Note: the PDK is modified. The flow below ran on ASAP7 with modified .lib files, in which the cells' delays, pin capacitances and power were randomly rescaled. The results are therefore not those of the original ASAP7. The other PDK files (.lef, .gds, wire RC) are unchanged.

### src/rtl/fetch_ctrl.sv
// Instruction fetch controller: issues imem reads from the PC counter, buffers responses
// in a DEPTH-entry FIFO, and flushes on redirect. Define FETCH_CTRL_BYPASS_EN for same-cycle bypass.
module fetch_ctrl #(
    parameter int PC_WIDTH    = 32,
    parameter int INSTR_WIDTH = 32,
    parameter int DEPTH       = 4
) (
    input  logic                   clk,
    input  logic                   rst,
    input  logic [PC_WIDTH-1:0]    pc,
    output logic                   pc_override,
    output logic [PC_WIDTH-1:0]    pc_in,
    output logic                   imem_req,
    output logic [PC_WIDTH-1:0]    imem_addr,
    input  logic [INSTR_WIDTH-1:0] imem_rdata,
    input  logic                   redirect_valid,
    input  logic [PC_WIDTH-1:0]    redirect_pc,
    output logic                   out_valid,
    input  logic                   out_ready,
    output logic [PC_WIDTH-1:0]    out_pc,
    output logic [INSTR_WIDTH-1:0] out_instr
);

    localparam int PTR_W = $clog2(DEPTH);
    localparam int CNT_W = $clog2(DEPTH + 1);
    localparam logic [CNT_W:0] DEPTH_C = (CNT_W + 1)'(DEPTH);

    logic [PTR_W-1:0]       rd_ptr;
    logic [PTR_W-1:0]       wr_ptr;
    logic [CNT_W-1:0]       count;
    logic                   inflight;
    logic [PC_WIDTH-1:0]    tag_pc;
    logic [PC_WIDTH-1:0]    mem_pc    [DEPTH];
    logic [INSTR_WIDTH-1:0] mem_instr [DEPTH];

    logic           issue;
    logic           push;
    logic           pop;
    logic           bypass_take;
    logic           fifo_wr;
    logic           fifo_rd;
    logic           not_empty;
    logic [CNT_W:0] occupancy;

    always_comb begin
        not_empty = (count != '0);
        occupancy = {1'b0, count} + {{CNT_W{1'b0}}, inflight};
        // Reset gates issue so the strobe stays low while rst is held.
        issue     = rst && !redirect_valid && (occupancy < DEPTH_C);
        push      = inflight && !redirect_valid;
`ifdef FETCH_CTRL_BYPASS_EN
        out_valid   = not_empty || push;
        out_pc      = not_empty ? mem_pc[rd_ptr]    : tag_pc;
        out_instr   = not_empty ? mem_instr[rd_ptr] : imem_rdata;
        bypass_take = push && !not_empty && out_ready;
`else
        out_valid   = not_empty;
        out_pc      = mem_pc[rd_ptr];
        out_instr   = mem_instr[rd_ptr];
        bypass_take = 1'b0;
`endif
        pop         = out_valid && out_ready && !redirect_valid;
        fifo_wr     = push && !bypass_take;
        fifo_rd     = pop && not_empty;
        imem_req    = issue;
        imem_addr   = pc;
        pc_override = redirect_valid || !issue;
        pc_in       = redirect_valid ? redirect_pc : pc;
    end

    always_ff @(posedge clk or negedge rst) begin
        if (!rst) begin
            rd_ptr   <= '0;
            wr_ptr   <= '0;
            count    <= '0;
            inflight <= 1'b0;
            tag_pc   <= '0;
        end else begin
            inflight <= issue;
            tag_pc   <= pc;
            if (redirect_valid) begin
                rd_ptr <= '0;
                wr_ptr <= '0;
                count  <= '0;
            end else begin
                if (fifo_wr) wr_ptr <= wr_ptr + 1'b1;
                if (fifo_rd) rd_ptr <= rd_ptr + 1'b1;
                case ({fifo_wr, fifo_rd})
                    2'b10:   count <= count + 1'b1;
                    2'b01:   count <= count - 1'b1;
                    default: count <= count;
                endcase
            end
        end
    end

    always_ff @(posedge clk) begin
        if (fifo_wr) begin
            mem_pc[wr_ptr]    <= tag_pc;
            mem_instr[wr_ptr] <= imem_rdata;
        end
    end

endmodule

### config.mk
export PLATFORM = asap7
export DESIGN_NAME = fetch_ctrl
export DESIGN_NICKNAME = d
export VERILOG_FILES = /design/src/rtl/fetch_ctrl.sv
export SDC_FILE = /design/constraint.sdc
export NUM_CORES = 1
export LEC_CHECK = 0
export ABC_AREA = 1
export BC_NLDM_LIB_FILES = /design/modified/asap7sc7p5t_AO_RVT_FF_nldm_211120.lib /design/modified/asap7sc7p5t_INVBUF_RVT_FF_nldm_220122.lib /design/modified/asap7sc7p5t_OA_RVT_FF_nldm_211120.lib /design/modified/asap7sc7p5t_SIMPLE_RVT_FF_nldm_211120.lib /design/modified/asap7sc7p5t_SEQ_RVT_FF_nldm_220123.lib
export BUFFER_PORTS_ARGS = -buffer_cell BUFx4_ASAP7_75t_R
export CORE_AREA = 1 1 18.4 35.8
export CORNER = BC
export DETAILED_ROUTE_END_ITERATION = 16
export DIE_AREA = 0 0 19.4 36.8
export PLACE_DENSITY = 0.57
export SLEW_MARGIN = 20
export SYNTH_ARGS = -nofsm -noshare
export SYNTH_HDL_FRONTEND = slang
export SYNTH_SLANG_ARGS = --single-unit
### constraint.sdc
# times in ps, capacitances in fF
create_clock -name clk -period 237 [get_ports clk]
set_clock_uncertainty 10 [all_clocks]
set_input_delay 23.7 -clock clk [delete_from_list [all_inputs] [get_ports clk]]
set_output_delay 23.7 -clock clk [all_outputs]
set_load 10 [all_outputs]
### asap7_excerpts/config.mk
# From asap7/config.mk (excerpt)
# The design's config.mk overrides what is set with ?=.
export DONT_USE_CELLS          = *x1p*_ASAP7* *xp*_ASAP7*
export DONT_USE_CELLS          += SDF* ICG*
export IO_PLACER_H             ?= M4
export IO_PLACER_V             ?= M5
export PLACE_DENSITY ?= 0.60
export MIN_ROUTING_LAYER       ?= M2
export MIN_CLK_ROUTING_LAYER   ?= M4
export MAX_ROUTING_LAYER       ?= M7
### asap7_excerpts/tech.lef
# From asap7/lef/asap7_tech_1x_201209.lef (excerpt)
LAYER M2
  TYPE ROUTING ;
  DIRECTION HORIZONTAL ;
  WIDTH 0.018 ;
  PITCH 0.045 0.036 ;
END M2
LAYER M3
  TYPE ROUTING ;
  DIRECTION VERTICAL ;
  PITCH 0.036 ;
  WIDTH 0.018 ;
END M3
LAYER M4
  TYPE ROUTING ;
  DIRECTION HORIZONTAL ;
  PITCH 0.048 ;
  WIDTH 0.024 ;
END M4
LAYER M5
  TYPE ROUTING ;
  DIRECTION VERTICAL ;
  PITCH 0.048 ;
  WIDTH 0.024 ;
END M5
LAYER M6
  TYPE ROUTING ;
  DIRECTION HORIZONTAL ;
  PITCH 0.064 ;
  WIDTH 0.032 ;
END M6
LAYER M7
  TYPE ROUTING ;
  DIRECTION VERTICAL ;
  PITCH 0.064 ;
  WIDTH 0.032 ;
  TYPE ROUTING ;
  DIRECTION VERTICAL ;
END M7
# From asap7/lef/asap7sc7p5t_28_R_1x_220121a.lef (excerpt)
SITE asap7sc7p5t
  CLASS CORE ;
  SIZE 0.054 BY 0.270 ;
END asap7sc7p5t
### asap7_excerpts/setRC.tcl
# From asap7/setRC.tcl (excerpt)
# kohm/um and fF/um, for estimates until the routed wires are extracted.
set_layer_rc -layer M2 -resistance 4.62311E-02 -capacitance 1.84542E-01
set_layer_rc -layer M3 -resistance 3.63251E-02 -capacitance 1.53955E-01
set_layer_rc -layer M4 -resistance 2.03083E-02 -capacitance 1.89434E-01
set_layer_rc -layer M5 -resistance 1.93005E-02 -capacitance 1.71593E-01
set_layer_rc -layer M6 -resistance 1.18619E-02 -capacitance 1.76146E-01
set_layer_rc -layer M7 -resistance 1.25311E-02 -capacitance 1.47030E-01
set_wire_rc -signal -resistance 3.23151E-02 -capacitance 1.73323E-01
set_wire_rc -clock -resistance 5.13971E-02 -capacitance 1.44549E-01
### asap7_excerpts/modified/cells.lib
/* modified .lib (not the original values) */
/* An excerpt, not the whole library; the values are the modified ones that the flow read. It holds,
   for a selection of cell families, the type with the most instances after synthesis of the first
   run. Some cells of the worst setup path after synthesis of the first run are included. Delay
   tables are given for some arcs of that path, cut to the rows and columns near its slews and
   loads. Where several tables fit an arc's edges, the slowest sets its delay; tables that set no
   delay on this path are left out. The other tables are samples, cut to their first index points.
   All files have the units and conditions of the first. Other cells, attributes and tables are
   omitted. */
/* /design/modified/asap7sc7p5t_AO_RVT_FF_nldm_211120.lib (modified) */
library (asap7sc7p5t_AO_RVT_FF_nldm_211120) {
  delay_model : table_lookup;
  capacitive_load_unit (1,ff);
  leakage_power_unit : "1pW";
  time_unit : "1ps";
  voltage_unit : "1V";
  nom_voltage : 0.77;
  lu_table_template (delay_template_7x7_x1) {
    variable_1 : input_net_transition;
    variable_2 : total_output_net_capacitance;
  }
  cell (AO21x1_ASAP7_75t_R) {
    area : 0.08748;
    leakage_power () {
      value : 82.8353;
    }
    pin (Y) {
      direction : output;
      function : "(A1 * A2) + (B)";
      timing () {
        related_pin : "B";
        timing_sense : positive_unate;
        timing_type : combinational;
        when : "(!A1 * A2)";
        cell_fall (delay_template_7x7_x1) {
          index_1 ("10, 20");
          index_2 ("0.72, 1.44");
          values ( \
            "13.6856, 15.5426", \
            "15.4609, 17.3363" \
          );
        }
      }
    }
    pin (A1) {
      direction : input;
      capacitance : 0.682009;
    }
    pin (A2) {
      direction : input;
      capacitance : 0.69759;
    }
    pin (B) {
      direction : input;
      capacitance : 0.697909;
    }
  }
}
/* /design/modified/asap7sc7p5t_INVBUF_RVT_FF_nldm_220122.lib (modified) */
library (asap7sc7p5t_INVBUF_RVT_FF_nldm_211120) {
  lu_table_template (delay_template_7x7_x1) {
    variable_1 : input_net_transition;
    variable_2 : total_output_net_capacitance;
  }
  cell (BUFx2_ASAP7_75t_R) {
    area : 0.0729;
    leakage_power () {
      value : 159.171;
    }
    pin (Y) {
      direction : output;
      function : "A";
    }
    pin (A) {
      direction : input;
      capacitance : 0.519338;
    }
  }
  cell (BUFx3_ASAP7_75t_R) {
    area : 0.08748;
    pin (Y) {
      direction : output;
      function : "A";
      timing () {
        related_pin : "A";
        timing_sense : positive_unate;
        timing_type : combinational;
        cell_rise (delay_template_7x7_x1) {
          index_1 ("5, 10, 20");
          index_2 ("5.76, 11.52");
          values ( \
            "16.4919, 21.9129", \
            "18.0177, 23.4309", \
            "20.8023, 26.1717" \
          );
        }
      }
    }
    pin (A) {
      direction : input;
      capacitance : 0.624162;
    }
  }
  cell (INVx1_ASAP7_75t_R) {
    area : 0.04374;
    leakage_power () {
      value : 39.1394;
    }
    pin (Y) {
      direction : output;
      function : "!A";
      timing () {
        related_pin : "A";
        timing_sense : negative_unate;
        timing_type : combinational;
        cell_rise (delay_template_7x7_x1) {
          index_1 ("5, 10");
          index_2 ("0.72, 1.44, 2.88");
          values ( \
            "3.34624, 4.6186, 7.11009", \
            "4.2985, 5.70207, 8.18233" \
          );
        }
      }
    }
    pin (A) {
      direction : input;
      capacitance : 0.779436;
    }
  }
}
/* /design/modified/asap7sc7p5t_OA_RVT_FF_nldm_211120.lib (modified) */
library (asap7sc7p5t_OA_RVT_FF_nldm_211120) {
  lu_table_template (delay_template_7x7_x1) {
    variable_1 : input_net_transition;
    variable_2 : total_output_net_capacitance;
  }
  power_lut_template (power_template_7x7_x1) {
    variable_1 : input_transition_time;
    variable_2 : total_output_net_capacitance;
  }
  cell (OA21x2_ASAP7_75t_R) {
    area : 0.10206;
    leakage_power () {
      value : 179.957;
    }
    pin (Y) {
      direction : output;
      function : "(A1 * B) + (A2 * B)";
      timing () {
        related_pin : "A1";
        timing_sense : positive_unate;
        timing_type : combinational;
        cell_rise (delay_template_7x7_x1) {
          index_1 ("5, 10");
          index_2 ("1.44, 2.88, 5.76");
          values ( \
            "16.0957, 18.7, 23.1608", \
            "17.5997, 20.2046, 24.662" \
          );
        }
      }
      internal_power () {
        related_pin : "B";
        when : "(!A1 * A2)";
        rise_power (power_template_7x7_x1) {
          index_1 ("5, 10, 20");
          index_2 ("1.44, 2.88");
          values ( \
            "0.336072, 0.351625", \
            "0.32694, 0.34146", \
            "0.319578, 0.329969" \
          );
        }
      }
    }
    pin (A1) {
      direction : input;
      capacitance : 0.667826;
    }
    pin (A2) {
      direction : input;
      capacitance : 0.700369;
    }
    pin (B) {
      direction : input;
      capacitance : 0.687227;
    }
  }
}
/* /design/modified/asap7sc7p5t_SIMPLE_RVT_FF_nldm_211120.lib (modified) */
library (asap7sc7p5t_SIMPLE_RVT_FF_nldm_250407) {
  lu_table_template (delay_template_7x7) {
    variable_1 : input_net_transition;
    variable_2 : total_output_net_capacitance;
  }
  power_lut_template (power_template_7x7) {
    variable_1 : input_transition_time;
    variable_2 : total_output_net_capacitance;
  }
  cell (AND2x2_ASAP7_75t_R) {
    area : 0.08748;
    cell_leakage_power : 106.926;
    leakage_power () {
      value : 106.926;
    }
    pin (Y) {
      direction : output;
      function : "(A * B)";
      timing () {
        related_pin : "A";
        timing_sense : positive_unate;
        timing_type : combinational;
        cell_rise (delay_template_7x7) {
          index_1 ("5, 10");
          index_2 ("1.44, 2.88, 5.76");
          values ( \
            "12.9006, 15.1096, 18.9201", \
            "13.7617, 15.9686, 19.774" \
          );
        }
      }
    }
    pin (A) {
      direction : input;
      capacitance : 0.627735;
    }
    pin (B) {
      direction : input;
      capacitance : 0.640482;
    }
  }
  cell (NAND2x1_ASAP7_75t_R) {
    area : 0.08748;
    cell_leakage_power : 116.106;
    leakage_power () {
      value : 116.106;
    }
    pin (Y) {
      direction : output;
      function : "(!A) + (!B)";
      timing () {
        related_pin : "A";
        timing_sense : negative_unate;
        timing_type : combinational;
        cell_rise (delay_template_7x7) {
          index_1 ("5, 10, 20");
          index_2 ("0.72, 1.44, 2.88");
          values ( \
            "4.88561, 6.14704, 8.59906", \
            "5.91821, 7.18717, 9.65588", \
            "7.74541, 9.25527, 11.8213" \
          );
        }
      }
      internal_power () {
        related_pin : "B";
        rise_power (power_template_7x7) {
          index_1 ("5, 10, 20");
          index_2 ("0.72, 1.44, 2.88");
          values ( \
            "0.264172, 0.288825, 0.311383", \
            "0.24094, 0.26233, 0.287209", \
            "0.232727, 0.245523, 0.26269" \
          );
        }
      }
    }
    pin (A) {
      direction : input;
      capacitance : 0.992662;
    }
    pin (B) {
      direction : input;
      capacitance : 0.994106;
    }
  }
  cell (NOR2x1_ASAP7_75t_R) {
    area : 0.08748;
    cell_leakage_power : 69.2681;
    leakage_power () {
      value : 69.2681;
    }
    pin (Y) {
      direction : output;
      function : "(!A * !B)";
      timing () {
        related_pin : "A";
        timing_sense : negative_unate;
        timing_type : combinational;
        cell_fall (delay_template_7x7) {
          index_1 ("10, 20, 40, 80");
          index_2 ("0.72, 1.44");
          values ( \
            "8.38984, 10.1738", \
            "10.6608, 12.9223", \
            "13.723, 16.699", \
            "17.8813, 21.7046" \
          );
        }
      }
    }
    pin (A) {
      direction : input;
      capacitance : 1.35091;
    }
    pin (B) {
      direction : input;
      capacitance : 1.3692;
    }
  }
  cell (OR4x1_ASAP7_75t_R) {
    area : 0.10206;
    cell_leakage_power : 62.8269;
    leakage_power () {
      value : 62.8269;
    }
    pin (Y) {
      direction : output;
      function : "(A) + (B) + (C) + (D)";
      timing () {
        related_pin : "A";
        timing_sense : positive_unate;
        timing_type : combinational;
        cell_rise (delay_template_7x7) {
          index_1 ("5, 10");
          index_2 ("0.72, 1.44, 2.88");
          values ( \
            "7.04837, 8.50367, 11.233", \
            "8.05546, 9.51251, 12.2498" \
          );
        }
      }
    }
    pin (A) {
      direction : input;
      capacitance : 0.624084;
    }
    pin (B) {
      direction : input;
      capacitance : 0.582963;
    }
    pin (C) {
      direction : input;
      capacitance : 0.581717;
    }
    pin (D) {
      direction : input;
      capacitance : 0.598921;
    }
  }
  cell (TIEHIx1_ASAP7_75t_R) {
    area : 0.04374;
    cell_leakage_power : 1.58267;
    leakage_power () {
      value : 1.58267;
    }
    pin (H) {
      direction : output;
      function : "1";
    }
  }
}
/* /design/modified/asap7sc7p5t_SEQ_RVT_FF_nldm_220123.lib (modified) */
library (asap7sc7p5t_SEQ_RVT_FF_nldm_220123) {
  lu_table_template (delay_template_7x7) {
    variable_1 : input_net_transition;
    variable_2 : total_output_net_capacitance;
  }
  power_lut_template (passive_power_template_7x1) {
    variable_1 : input_transition_time;
  }
  cell (DFFASRHQNx1_ASAP7_75t_R) {
    area : 0.37908;
    pin (QN) {
      direction : output;
      function : "IQN";
      timing () {
        related_pin : "CLK";
        timing_sense : non_unate;
        timing_type : rising_edge;
        cell_rise (delay_template_7x7) {
          index_1 ("5, 10, 20");
          index_2 ("0.72, 1.44, 2.88");
          values ( \
            "21.7969, 23.8807, 27.3202", \
            "22.6908, 24.7806, 28.2217", \
            "24.2884, 26.3784, 29.8192" \
          );
        }
      }
    }
    pin (CLK) {
      direction : input;
      capacitance : 0.49812;
    }
    pin (D) {
      direction : input;
      capacitance : 0.617195;
    }
    pin (RESETN) {
      direction : input;
      capacitance : 0.79488;
    }
    pin (SETN) {
      direction : input;
      capacitance : 1.15282;
    }
    ff (IQN,IQNN) {
      clear : "!SETN";
      clocked_on : "CLK";
      next_state : "!D";
      preset : "!RESETN";
    }
  }
  cell (DFFHQNx1_ASAP7_75t_R) {
    area : 0.2916;
    leakage_power () {
      value : 156.726;
    }
    pin (QN) {
      direction : output;
      function : "IQN";
    }
    pin (CLK) {
      direction : input;
      capacitance : 0.51679;
      internal_power () {
        when : "(!D * !QN)";
        fall_power (passive_power_template_7x1) {
          index_1 ("5, 10");
          values ( \
            "0.664244, 0.658882" \
          );
        }
      }
    }
    pin (D) {
      direction : input;
      capacitance : 0.615136;
    }
    ff (IQN,IQNN) {
      clocked_on : "CLK";
      next_state : "!D";
    }
  }
}
(results with the modified .lib)
## Cells and area after synthesis of the first run, for the excerpt's cell types

Cells by type:

| cell type | number | area of all instances (um^2) |
|---|---|---|
| NAND2x1 | 369 | 32.280 |
| DFFHQNx1 | 256 | 74.650 |
| OA21x2 | 160 | 16.330 |
| BUFx2 | 126 | 9.185 |
| INVx1 | 110 | 4.811 |
| AO21x1 | 98 | 8.573 |
| DFFASRHQNx1 | 40 | 15.163 |
| NOR2x1 | 34 | 2.974 |
| AND2x2 | 33 | 2.887 |
| BUFx3 | 31 | 2.712 |
| OR4x1 | 4 | 0.408 |
| TIEHIx1 | 1 | 0.044 |
| types not in the excerpt (12) | 259 | 31.566 |
| total | 1521 | 201.583 |

## Slew, load and delay along the worst setup path after synthesis of the first run

OpenSTA, ideal clock, no wires.

- Path kind: register to output
- Launch clock arrival: 0.0 ps

Arc by arc:

| cell type | pins | edges | input slew (ps) | fanout | output load (fF) | arc delay (ps) |
|---|---|---|---|---|---|---|
| DFFASRHQNx1 | CLK to QN | rise to rise | 0.0 | 1 | 0.52 | 20.3 |
| BUFx2 | A to Y | rise to rise | 7.1 | 4 | 2.44 | 15.4 |
| BUFx3 | A to Y | rise to rise | 10.7 | 10 | 6.12 | 18.5 |
| BUFx4f | A to Y | rise to rise | 15.7 | 10 | 13.05 | 23.3 |
| NOR2x1 | A to Y | rise to fall | 23.1 | 1 | 0.70 | 11.1 |
| AO21x1 | B to Y | fall to fall | 11.6 | 1 | 0.48 | 13.3 |
| AO22x1 | B1 to Y | fall to fall | 5.5 | 1 | 10.00 | 35.3 |

- Arrival: 137.2 ps
- Required time: 203.3 ps
- Slack: 66.1 ps

(results with the modified .lib)
==> run summary, run 1 <==
Starting Density: 0.336
Via/cell ratio: 6.38
Mean Syn Cell Area: 0.133 sq um
Die area: 714 sq um
DRT Pass-1 Iters: 3
Synth Warn #: 1
Port Buffers: 230
Status: finished with violations
Post-detail-place hpwl: 3.05 mm
Fmax: 4.08 GHz
First-pass GRT wire length: 7.36 mm
Vias: 14,400
Distinct cells, synth: 24
Ant diodes: 0
Mapped cell area: 202 sq um
Core ar.: 599 sq um
GPL Wtd Cong: 0.534
Final core utilization: 0.442
Crit. End Element: primary output
Pin count of the biggest net entering global routing: 43
# H-tree levels: 1
Reg2reg path depth: 7
CP bufs+invs: 4
M2 WL: 1.87 mm
CP max FO: 7
Gate Count Post-Synth: 1,521
Required @ worst endpoint: 203 ps
Peak VDD IR: 6.65 mV
Share of layout cells above drive strength 1: 0.429
Max clock buf depth: 3
DRT antenna net count: 0
CTS tree: done
TritonCTS Sinks: 296
Reg-to-Reg End: mem_instr[0][9]
Delay of the slowest cell on the worst path: 28 ps
DRC viols: 0
RSZ-0062 raised after global routing: true
Reg-to-Reg Start: inflight
M4 routed wirelength: 268 um
Arrival time worst endpoint: 212 ps
Clock Latency Late Sink: 66 ps
Top Family by Delay on Critical Path: buffers and inverters
Kind of critical path: reg -> out
Final wirelength: 4.92 mm
Slew margin rel.: 0.571
Critical-path cell list: BUFx6f, BUFx12f, BUFx12f, NOR2x1, AO21x1, AO22x1, BUFx6f
Setup slack after layout: -8.38 ps
Actual slew at the worst max-slew pin: 137 ps
Area Overhead vs Synth: 31.2%
Global route total overflow: 0
Worst R2R Setup Slack: 46 ps
Worst path slowest cell: DFFASRHQNx1
Clock transition at the registers of the reported paths: 15 ps
Fillers: 2,846
Ports: 231
HP Class: in -> async
Maxcap violations: 0
Routed length on M3: 2.64 mm
FP Rows: 128
Initial DRC Count: 172
CTS buffer count: 17
Final setup fails: 44
Failing checks: negative setup slack
Routed WL per cell: 2.18 um
Post-Layout Inst Area: 265 sq um
Width of the die: 19.4 um
Placed inst area: 226 sq um
Seq/Total Area, Yosys: 0.446
Endpoints failing hold: 0
Clk Tree Root Cell: BUFx8
Max Slew Vio Count: 0
Die Ht: 36.8 um
P per Cell Area: 28,800 nW/um^2
GRT Total Usage: 0.0798
Layout net count: 2,086
Startpoint types: register
P_leak: 0.256 uW
Final period util: 1.04
#FFs+latches synth: 296
Vias in the first global route: 14,100
Fin crit period: 245 ps
[area by class of cell]
type / instances / area [sq um] / area share
Clock buffer: 22 / 5.77 / 0.0218
Clock inverter: 7 / 0.525 / 0.00198
Inverter: 112 / 5.03 / 0.0190
Multi-Input combinational cell: 937 / 94.3 / 0.357
Sequential cell: 296 / 89.8 / 0.340
Tap cell: 256 / 7.46 / 0.0282
Tie cell: 40 / 1.75 / 0.00661
Timing Repair Buffer: 581 / 59.7 / 0.226
Timing Repair inverter: 1 / 0.146 / 0.000551
[Yosys cell counts]
cell type | instances | share of area
AOI21x1 | 65 | 0.038
BUFx2 | 126 | 0.046
NAND2x1 | 369 | 0.16
AO32x1 | 32 | 0.019
AO21x1 | 98 | 0.043
BUFx6f | 6 | 0.0043
BUFx4f | 8 | 0.0046
INVx1 | 110 | 0.024
OAI21x1 | 97 | 0.056
TIEHIx1 | 1 | 0.00022
OA21x2 | 160 | 0.081
DFFASRHQNx1 | 40 | 0.075
AND2x2 | 33 | 0.014
NAND2x2 | 2 | 0.0014
NAND3x1 | 7 | 0.0056
DFFHQNx1 | 256 | 0.37
NOR2x1 | 34 | 0.015
AO22x1 | 32 | 0.021
OR4x1 | 4 | 0.0020
BUFx3 | 31 | 0.013
BUFx12f | 4 | 0.0052
OR3x1 | 2 | 0.00087
INVx2 | 2 | 0.00058
OR2x2 | 2 | 0.00087
[per-stage QoR]
| stage | power (uW) | setup slack, ps | cells | hold WS [ps] | TNS (ps) |
|---|---|---|---|---|---|
| detailed placement | 5510 | 40.0 | 1925 | 18.4 | 0 |
| floorplan | 4900 | 66.1 | 1560 | 3.73 | 0 |
| global placement | 5500 | 39.9 | 1925 | 18.2 | 0 |
| global route | 7830 | -17.2 | 2252 | 1.59 | -732 |
| CTS | 7400 | -6.52 | 2234 | 0.172 | -172 |
| finish | 7620 | -8.38 | 2252 | 4.83 | -187 |
[worst reg2reg max path, stage by stage, from the launching register on]
cell and delay [ps]:
DFFASRHQNx1 36, NOR2x1 15, NAND2x1 11, INVx2 13, NAND2x2 28, BUFx6f 31, OA21x2 33, BUFx2 13
[state kept, by name (all words and copies together) (netlist names)]
register   flops
mem_pc       128
rd_ptr         2
count          3
mem_instr    128
wr_ptr         2
tag_pc        32
inflight       1
[worst max path at each step]
stage / to / from / cells after the start / slack [ps]
2_1_floorplan: out_pc[27] / rd_ptr[0] / 6 / 66
3_3_place_gp: mem_instr[0][10] / redirect_valid / 7 / 40
3_5_place_dp: mem_instr[0][4] / redirect_valid / 7 / 40
4_1_cts: out_pc[31] / rd_ptr[0] / 6 / -7
5_1_grt: out_pc[21] / rd_ptr[0] / 6 / -17
6_report: out_pc[5] / rd_ptr[0] / 7 / -8
[layer usage]
layer | up-vias | part of all wire | GRT usage
M1 | 5770 | - | -
M2 | 7939 | 0.38 | 0.163
M3 | 546 | 0.54 | 0.186
M4 | 107 | 0.055 | 0.0152
M5 | 2 | 0.028 | 0.0188
M6 | 0 | 0 | 0
M7 | - | 0 | 0
[cell usage in the layout, fill, tap and decap left out, types with 19 or more instances in the layout]
master       instances
TIEHIx1             40
NOR2x1              19
AOI21x1             65
AO21x1              98
OA21x2             160
BUFx12f             24
AO32x1              32
INVx1              109
OAI21x1             97
NAND2x1            347
DFFHQNx1           256
AND2x2              33
DFFASRHQNx1         40
AO22x1              25
BUFx6f              85
BUFx2              265
BUFx4              171
BUFx3               31
NAND2x2             24
[cell families (layout without fill, tap and decap cells)]
| group | count (synthesis) | in the layout | share of synthesized area |
|---|---|---|---|
| DFF | 296 | 296 | 0.446 |
| other | 1 | 40 | 0.000217 |
| AOI/OAI and AO/OA | 484 | 484 | 0.257 |
| buffers and inverters | 287 | 723 | 0.0976 |
| and+or+nand+nor | 453 | 453 | 0.200 |
[where the power goes]
group          internal (uW)  switching, uW
Combinational           1930           1760
Sequential              2190            299
Clock                    754            677
Total                   4880           2740
[what timing repair did]
| action | in CTS | in global routing |
|---|---|---|
| pin swaps | 7 | 68 |
| endpoints found under the setup margin | 64 | 63 |
| gates resized for setup | 169 | 103 |
| hold endpoints to repair | 194 | 0 |
| gates cloned | 12 | 11 |
| hold buffers | 262 | 0 |
| setup buffers | 6 | 9 |
Note: power is estimated with default switching activity, not from simulation.
==> run 2: changes to the inputs <==
TNS_END_PERCENT = 10   (was unset)
(results with the modified .lib)
==> run summary, run 2 (synthesized netlist as in run 1, its figures left out) <==
Area of the multi-input gates: 93.7 sq um
Die Ht: 36.8 um
Peak VDD IR: 7.36 mV
Setup slack after layout: -6.86 ps
Pint: 4810 uW
Ant diodes: 0
Final setup fails: 40
Die area: 714 sq um
Post-Layout Inst Area: 262 sq um
Setup TNS: -89.0 ps
Routed length on M3: 2.58 mm
Share of layout cells above drive strength 1: 0.419
Ports: 231
Failing checks: negative setup slack
DRC viols: 0
TritonCTS Sinks: 296
# H-tree levels: 1
Reg2reg path depth: 7
Net load switching power: 2700 uW
Slew margin rel.: 0.574
CTS tree: done
Kind of critical path: reg -> out
Endpoints failing hold: 0
Gate power share: 0.479
P_leak: 0.249 uW
Clock transition at the registers of the reported paths: 15 ps
GRT Total Usage: 0.0789
Actual slew at the worst max-slew pin: 136 ps
CP max FO: 23
CTS buffer count: 17
Max Slew Vio Count: 0
Seq. cell area: 89.8 sq um
Placed inst area: 226 sq um
DRT antenna net count: 0
Required @ worst endpoint: 203 ps
Most frequent cells in the layout: NAND2x1, BUFx2, DFFHQNx1
Post-detail-place hpwl: 3.05 mm
Final std cells w/o fill: 2,242
Width of the die: 19.4 um
Area Overhead vs Synth: 29.9%
FP Rows: 128
First-pass GRT wire length: 7.29 mm
Layout net count: 2,076
Initial DRC Count: 191
Core ar.: 599 sq um
Port Buffers: 230
Clk Tree Root Cell: BUFx8
Startpoint types: register
RSZ-0062 raised after global routing: true
Starting Density: 0.336
Fmax: 4.10 GHz
M4 routed wirelength: 273 um
Hold WS: 5.07 ps
Largest registers: mem_instr: 128 flops, mem_pc: 128 flops, tag_pc: 32 flops
Final core utilization: 0.437
Routed WL per cell: 2.15 um
Reg power frac: 0.331
Most common cell after layout, fill and taps aside: NAND2x1
Vias in the first global route: 14,100
Vias: 14,300
Status: finished with violations
M2 WL: 1.83 mm
Final period util: 1.03
Global route total overflow: 0
Post-placement cell count: 1,925
Pin count of the biggest net entering global routing: 43
Max clock buf depth: 3
Arrival time worst endpoint: 210 ps
Switching Fraction: 0.359
DRT Pass-1 Iters: 3
Fin crit period: 244 ps
GPL Wtd Cong: 0.534
Maxcap violations: 0
P per Cell Area: 28,700 nW/um^2
Crit. End Element: primary output
HP Class: in -> async
Final wirelength: 4.82 mm
Fillers: 2,854
Via/cell ratio: 6.36
Clk pwr share: 0.191
Clock Latency Late Sink: 66 ps
run 2: cell types whose count changed in the layout (fill, tap and decap cells not counted), sizes merged:
cell / change
BUF: -10
run 2: cell type report:
| class | count | area share |
|---|---|---|
| repair inverters | 1 | 0.000390 |
| multi-input cells | 937 | 0.358 |
| clock inverters | 7 | 0.00201 |
| repair buffers | 571 | 0.220 |
| tie cells | 40 | 0.00668 |
| inverters | 112 | 0.0192 |
| flip-flops and latches | 296 | 0.343 |
| clock buffers | 22 | 0.0221 |
| well taps | 256 | 0.0285 |
run 2: path summary, 6_finish.rpt:
kind                                startpoint         endpoint  slack, ps
worst min-delay path                       rst       tag_pc[25]          5
worst max-delay path                 rd_ptr[1]    out_instr[28]         -7
worst max register to register        inflight  mem_instr[0][9]         45
min in group clk                redirect_valid        wr_ptr[0]          5
max in group asynchronous                  rst        tag_pc[7]        168
worst min register to register      tag_pc[16]    mem_pc[2][16]         18
run 2: worst max-delay path, cell delays in order (launching register included):
cell and delay [ps]:
DFFASRHQNx1 31, BUFx6f 18, BUFx6f 19, AOI21x1 15, AO32x1 20, BUFx6f 17
run 2: timing repair:
item	in CTS	in global routing
cloned	8	9
pin swaps	2	59
hold buffers	262	0
setup buffers	6	5
endpoints found under the setup margin	64	64
endpoints found under the hold margin	194	0
resized for setup	147	90
run 2: per-stage QoR:
stage               total power (uW)  setup slack, ps
floorplan                       4900             66.1
global route                    7720            -13.8
finish                          7500            -6.86
global placement                5500             39.9
CTS                             7350            -6.52
detailed placement              5510             40.0
run 2: routing by layer:
layer  global-route usage  up-vias  share of wire
M1                      -     5750              -
M2                  0.161     7842           0.38
M3                  0.184      555           0.53
M4                 0.0148      107          0.057
M5                 0.0188        2          0.029
M6                      0        0              0
M7                      0        -              0
run 2: power by group through the flow:
stage	combinational, uW	sequential (uW)	clock (uW)
6_report	3590	2480	1430
5_1_grt	3710	2500	1510
4_1_cts	3420	2470	1460
3_5_place_dp	2980	2530	0
3_3_place_gp	2980	2530	0
2_1_floorplan	2430	2470	0
==> run 3: changes to the inputs <==
CORE_AREA = 1 1 23.4 28   (was 1 1 18.4 35.8)
DIE_AREA = 0 0 24.4 29   (was 0 0 19.4 36.8)
PLACE_DENSITY = 0.58   (was 0.57)
(results with the modified .lib)
==> run summary, run 3 (synthesized netlist as in run 1, its figures left out) <==
Slew margin rel.: 0.736
DRC viols: 0
Max clock buf depth: 3
Vias: 14,400
Clk Tree Root Cell: BUFx8
Width of the die: 24.4 um
Kind of critical path: reg -> out
GPL Wtd Cong: 0.532
Fmax: 4.03 GHz
Global route total overflow: 0
FP Rows: 99
Clock transition at the registers of the reported paths: 15 ps
Ant diodes: 0
Max Slew Vio Count: 0
Most common cell after layout, fill and taps aside: NAND2x1
GRT Total Usage: 0.0768
Status: finished with violations
Setup slack after layout: -10.9 ps
First-pass GRT wire length: 7.05 mm
DRT antenna net count: 0
Die Ht: 29 um
Final setup fails: 61
Endpoints failing hold: 0
Critical-path cell list: BUFx12f, BUFx12f, BUFx12f, BUFx12f, NAND2x2, AO32x1, BUFx6f
Final core utilization: 0.434
Most frequent cell on the critical path: BUFx12f
Actual slew at the worst max-slew pin: 84.5 ps
P_leak: 0.245 uW
Core ar.: 598 sq um
Area Overhead vs Synth: 28.7%
Post-detail-place hpwl: 2.83 mm
Pin count of the biggest net entering global routing: 49
Most frequent cells in the layout: NAND2x1, BUFx2, DFFHQNx1
Routed WL per cell: 2.10 um
Vias in the first global route: 13,900
Starting Density: 0.337
CTS tree: done
Layout net count: 2,078
Delay of the slowest cell on the worst path: 28 ps
Startpoint types: register
Via/cell ratio: 6.57
Final period util: 1.05
Fillers: 2,853
Crit. End Element: primary output
Share of layout cells above drive strength 1: 0.419
Ports: 231
Largest registers: mem_instr: 128 flops, mem_pc: 128 flops, tag_pc: 32 flops
Worst path slowest cell: DFFASRHQNx1
DRT Pass-1 Iters: 3
CP max FO: 8
Failing checks: negative setup slack
Arrival time worst endpoint: 214 ps
Required @ worst endpoint: 203 ps
RSZ-0062 raised after global routing: true
Maxcap violations: 0
Final wirelength: 4.59 mm
Port Buffers: 230
CTS buffer count: 18
Peak VDD IR: 7.09 mV
Initial DRC Count: 202
Hold WS: 1.48 ps
Die area: 708 sq um
# H-tree levels: 1
Worst R2R Setup Slack: 34 ps
TritonCTS Sinks: 296
Clock Latency Late Sink: 70 ps
HP Class: in -> async
P per Cell Area: 29,000 nW/um^2
Fin crit period: 248 ps
run 3: layer usage:
| layer | vias up | wire (um) | track usage |
|---|---|---|---|
| M1 | 5755 | - | - |
| M2 | 7844 | 1840 | 0.173 |
| M3 | 586 | 2260 | 0.162 |
| M4 | 177 | 306 | 0.0185 |
| M5 | 0 | 191 | 0.0200 |
| M6 | 0 | 0 | 0 |
| M7 | - | 0 | 0 |
run 3: worst paths after layout:
| path | depth (start not counted) | end | startpoint |
|---|---|---|---|
| worst max register to register | 7 | mem_instr[0][4] | inflight |
| worst min-delay path | 4 | tag_pc[17] | rst |
| worst max-delay path | 7 | out_instr[4] | rd_ptr[0] |
| worst min register to register | 1 | mem_pc[3][30] | tag_pc[30] |
| min in group clk | 5 | wr_ptr[0] | redirect_valid |
| max in group asynchronous | 4 | tag_pc[9] | rst |
run 3: final cells by class:
class / instances / area, sq um / share of cell area
timing repair buffer: 572 / 56.9 / 0.219
timing repair inverter: 1 / 0.0875 / 0.000337
clock inverter: 4 / 0.554 / 0.00214
inverter: 112 / 5.09 / 0.0196
tie: 40 / 1.75 / 0.00675
clock buffer: 27 / 6.47 / 0.0250
tap: 198 / 5.77 / 0.0223
multi-input combinational: 937 / 92.9 / 0.358
sequential: 296 / 89.8 / 0.346
run 3: per-stage QoR:
step / setup WS, ps / total power [uW] / area (sq um) / instances / TNS (ps)
finish: -10.9 / 7530 / 259 / 2187 / -369
global placement: 32.9 / 5510 / 224 / 1862 / 0
CTS: -12.0 / 7510 / 258 / 2180 / -477
detailed placement: 32.6 / 5520 / 224 / 1862 / 0
global route: -19.1 / 7740 / 259 / 2187 / -864
floorplan: 66.1 / 4900 / 203 / 1560 / 0
run 3: report_power, final:
| part | total [uW] | internal, uW | switching (uW) |
|---|---|---|---|
| sequential | 2480 | 2190 | 282 |
| combinational | 3560 | 1850 | 1710 |
| clock | 1490 | 821 | 671 |
run 3: timing repair:
item | in CTS | in global routing
resized for setup | 176 | 28
pin swaps | 32 | 27
setup buffers | 12 | 2
setup endpoints to repair | 63 | 64
hold endpoints to repair | 178 | 9
gates cloned | 9 | 2
hold buffers | 266 | 3
run 3: worst max-delay path: cells and delay by family (launching register included):
kind	cells	cell delay [ps]
and+or+nand+nor	1	3
AOI/OAI and AO/OA	1	19
DFF	1	28
buffers and inverters	5	84
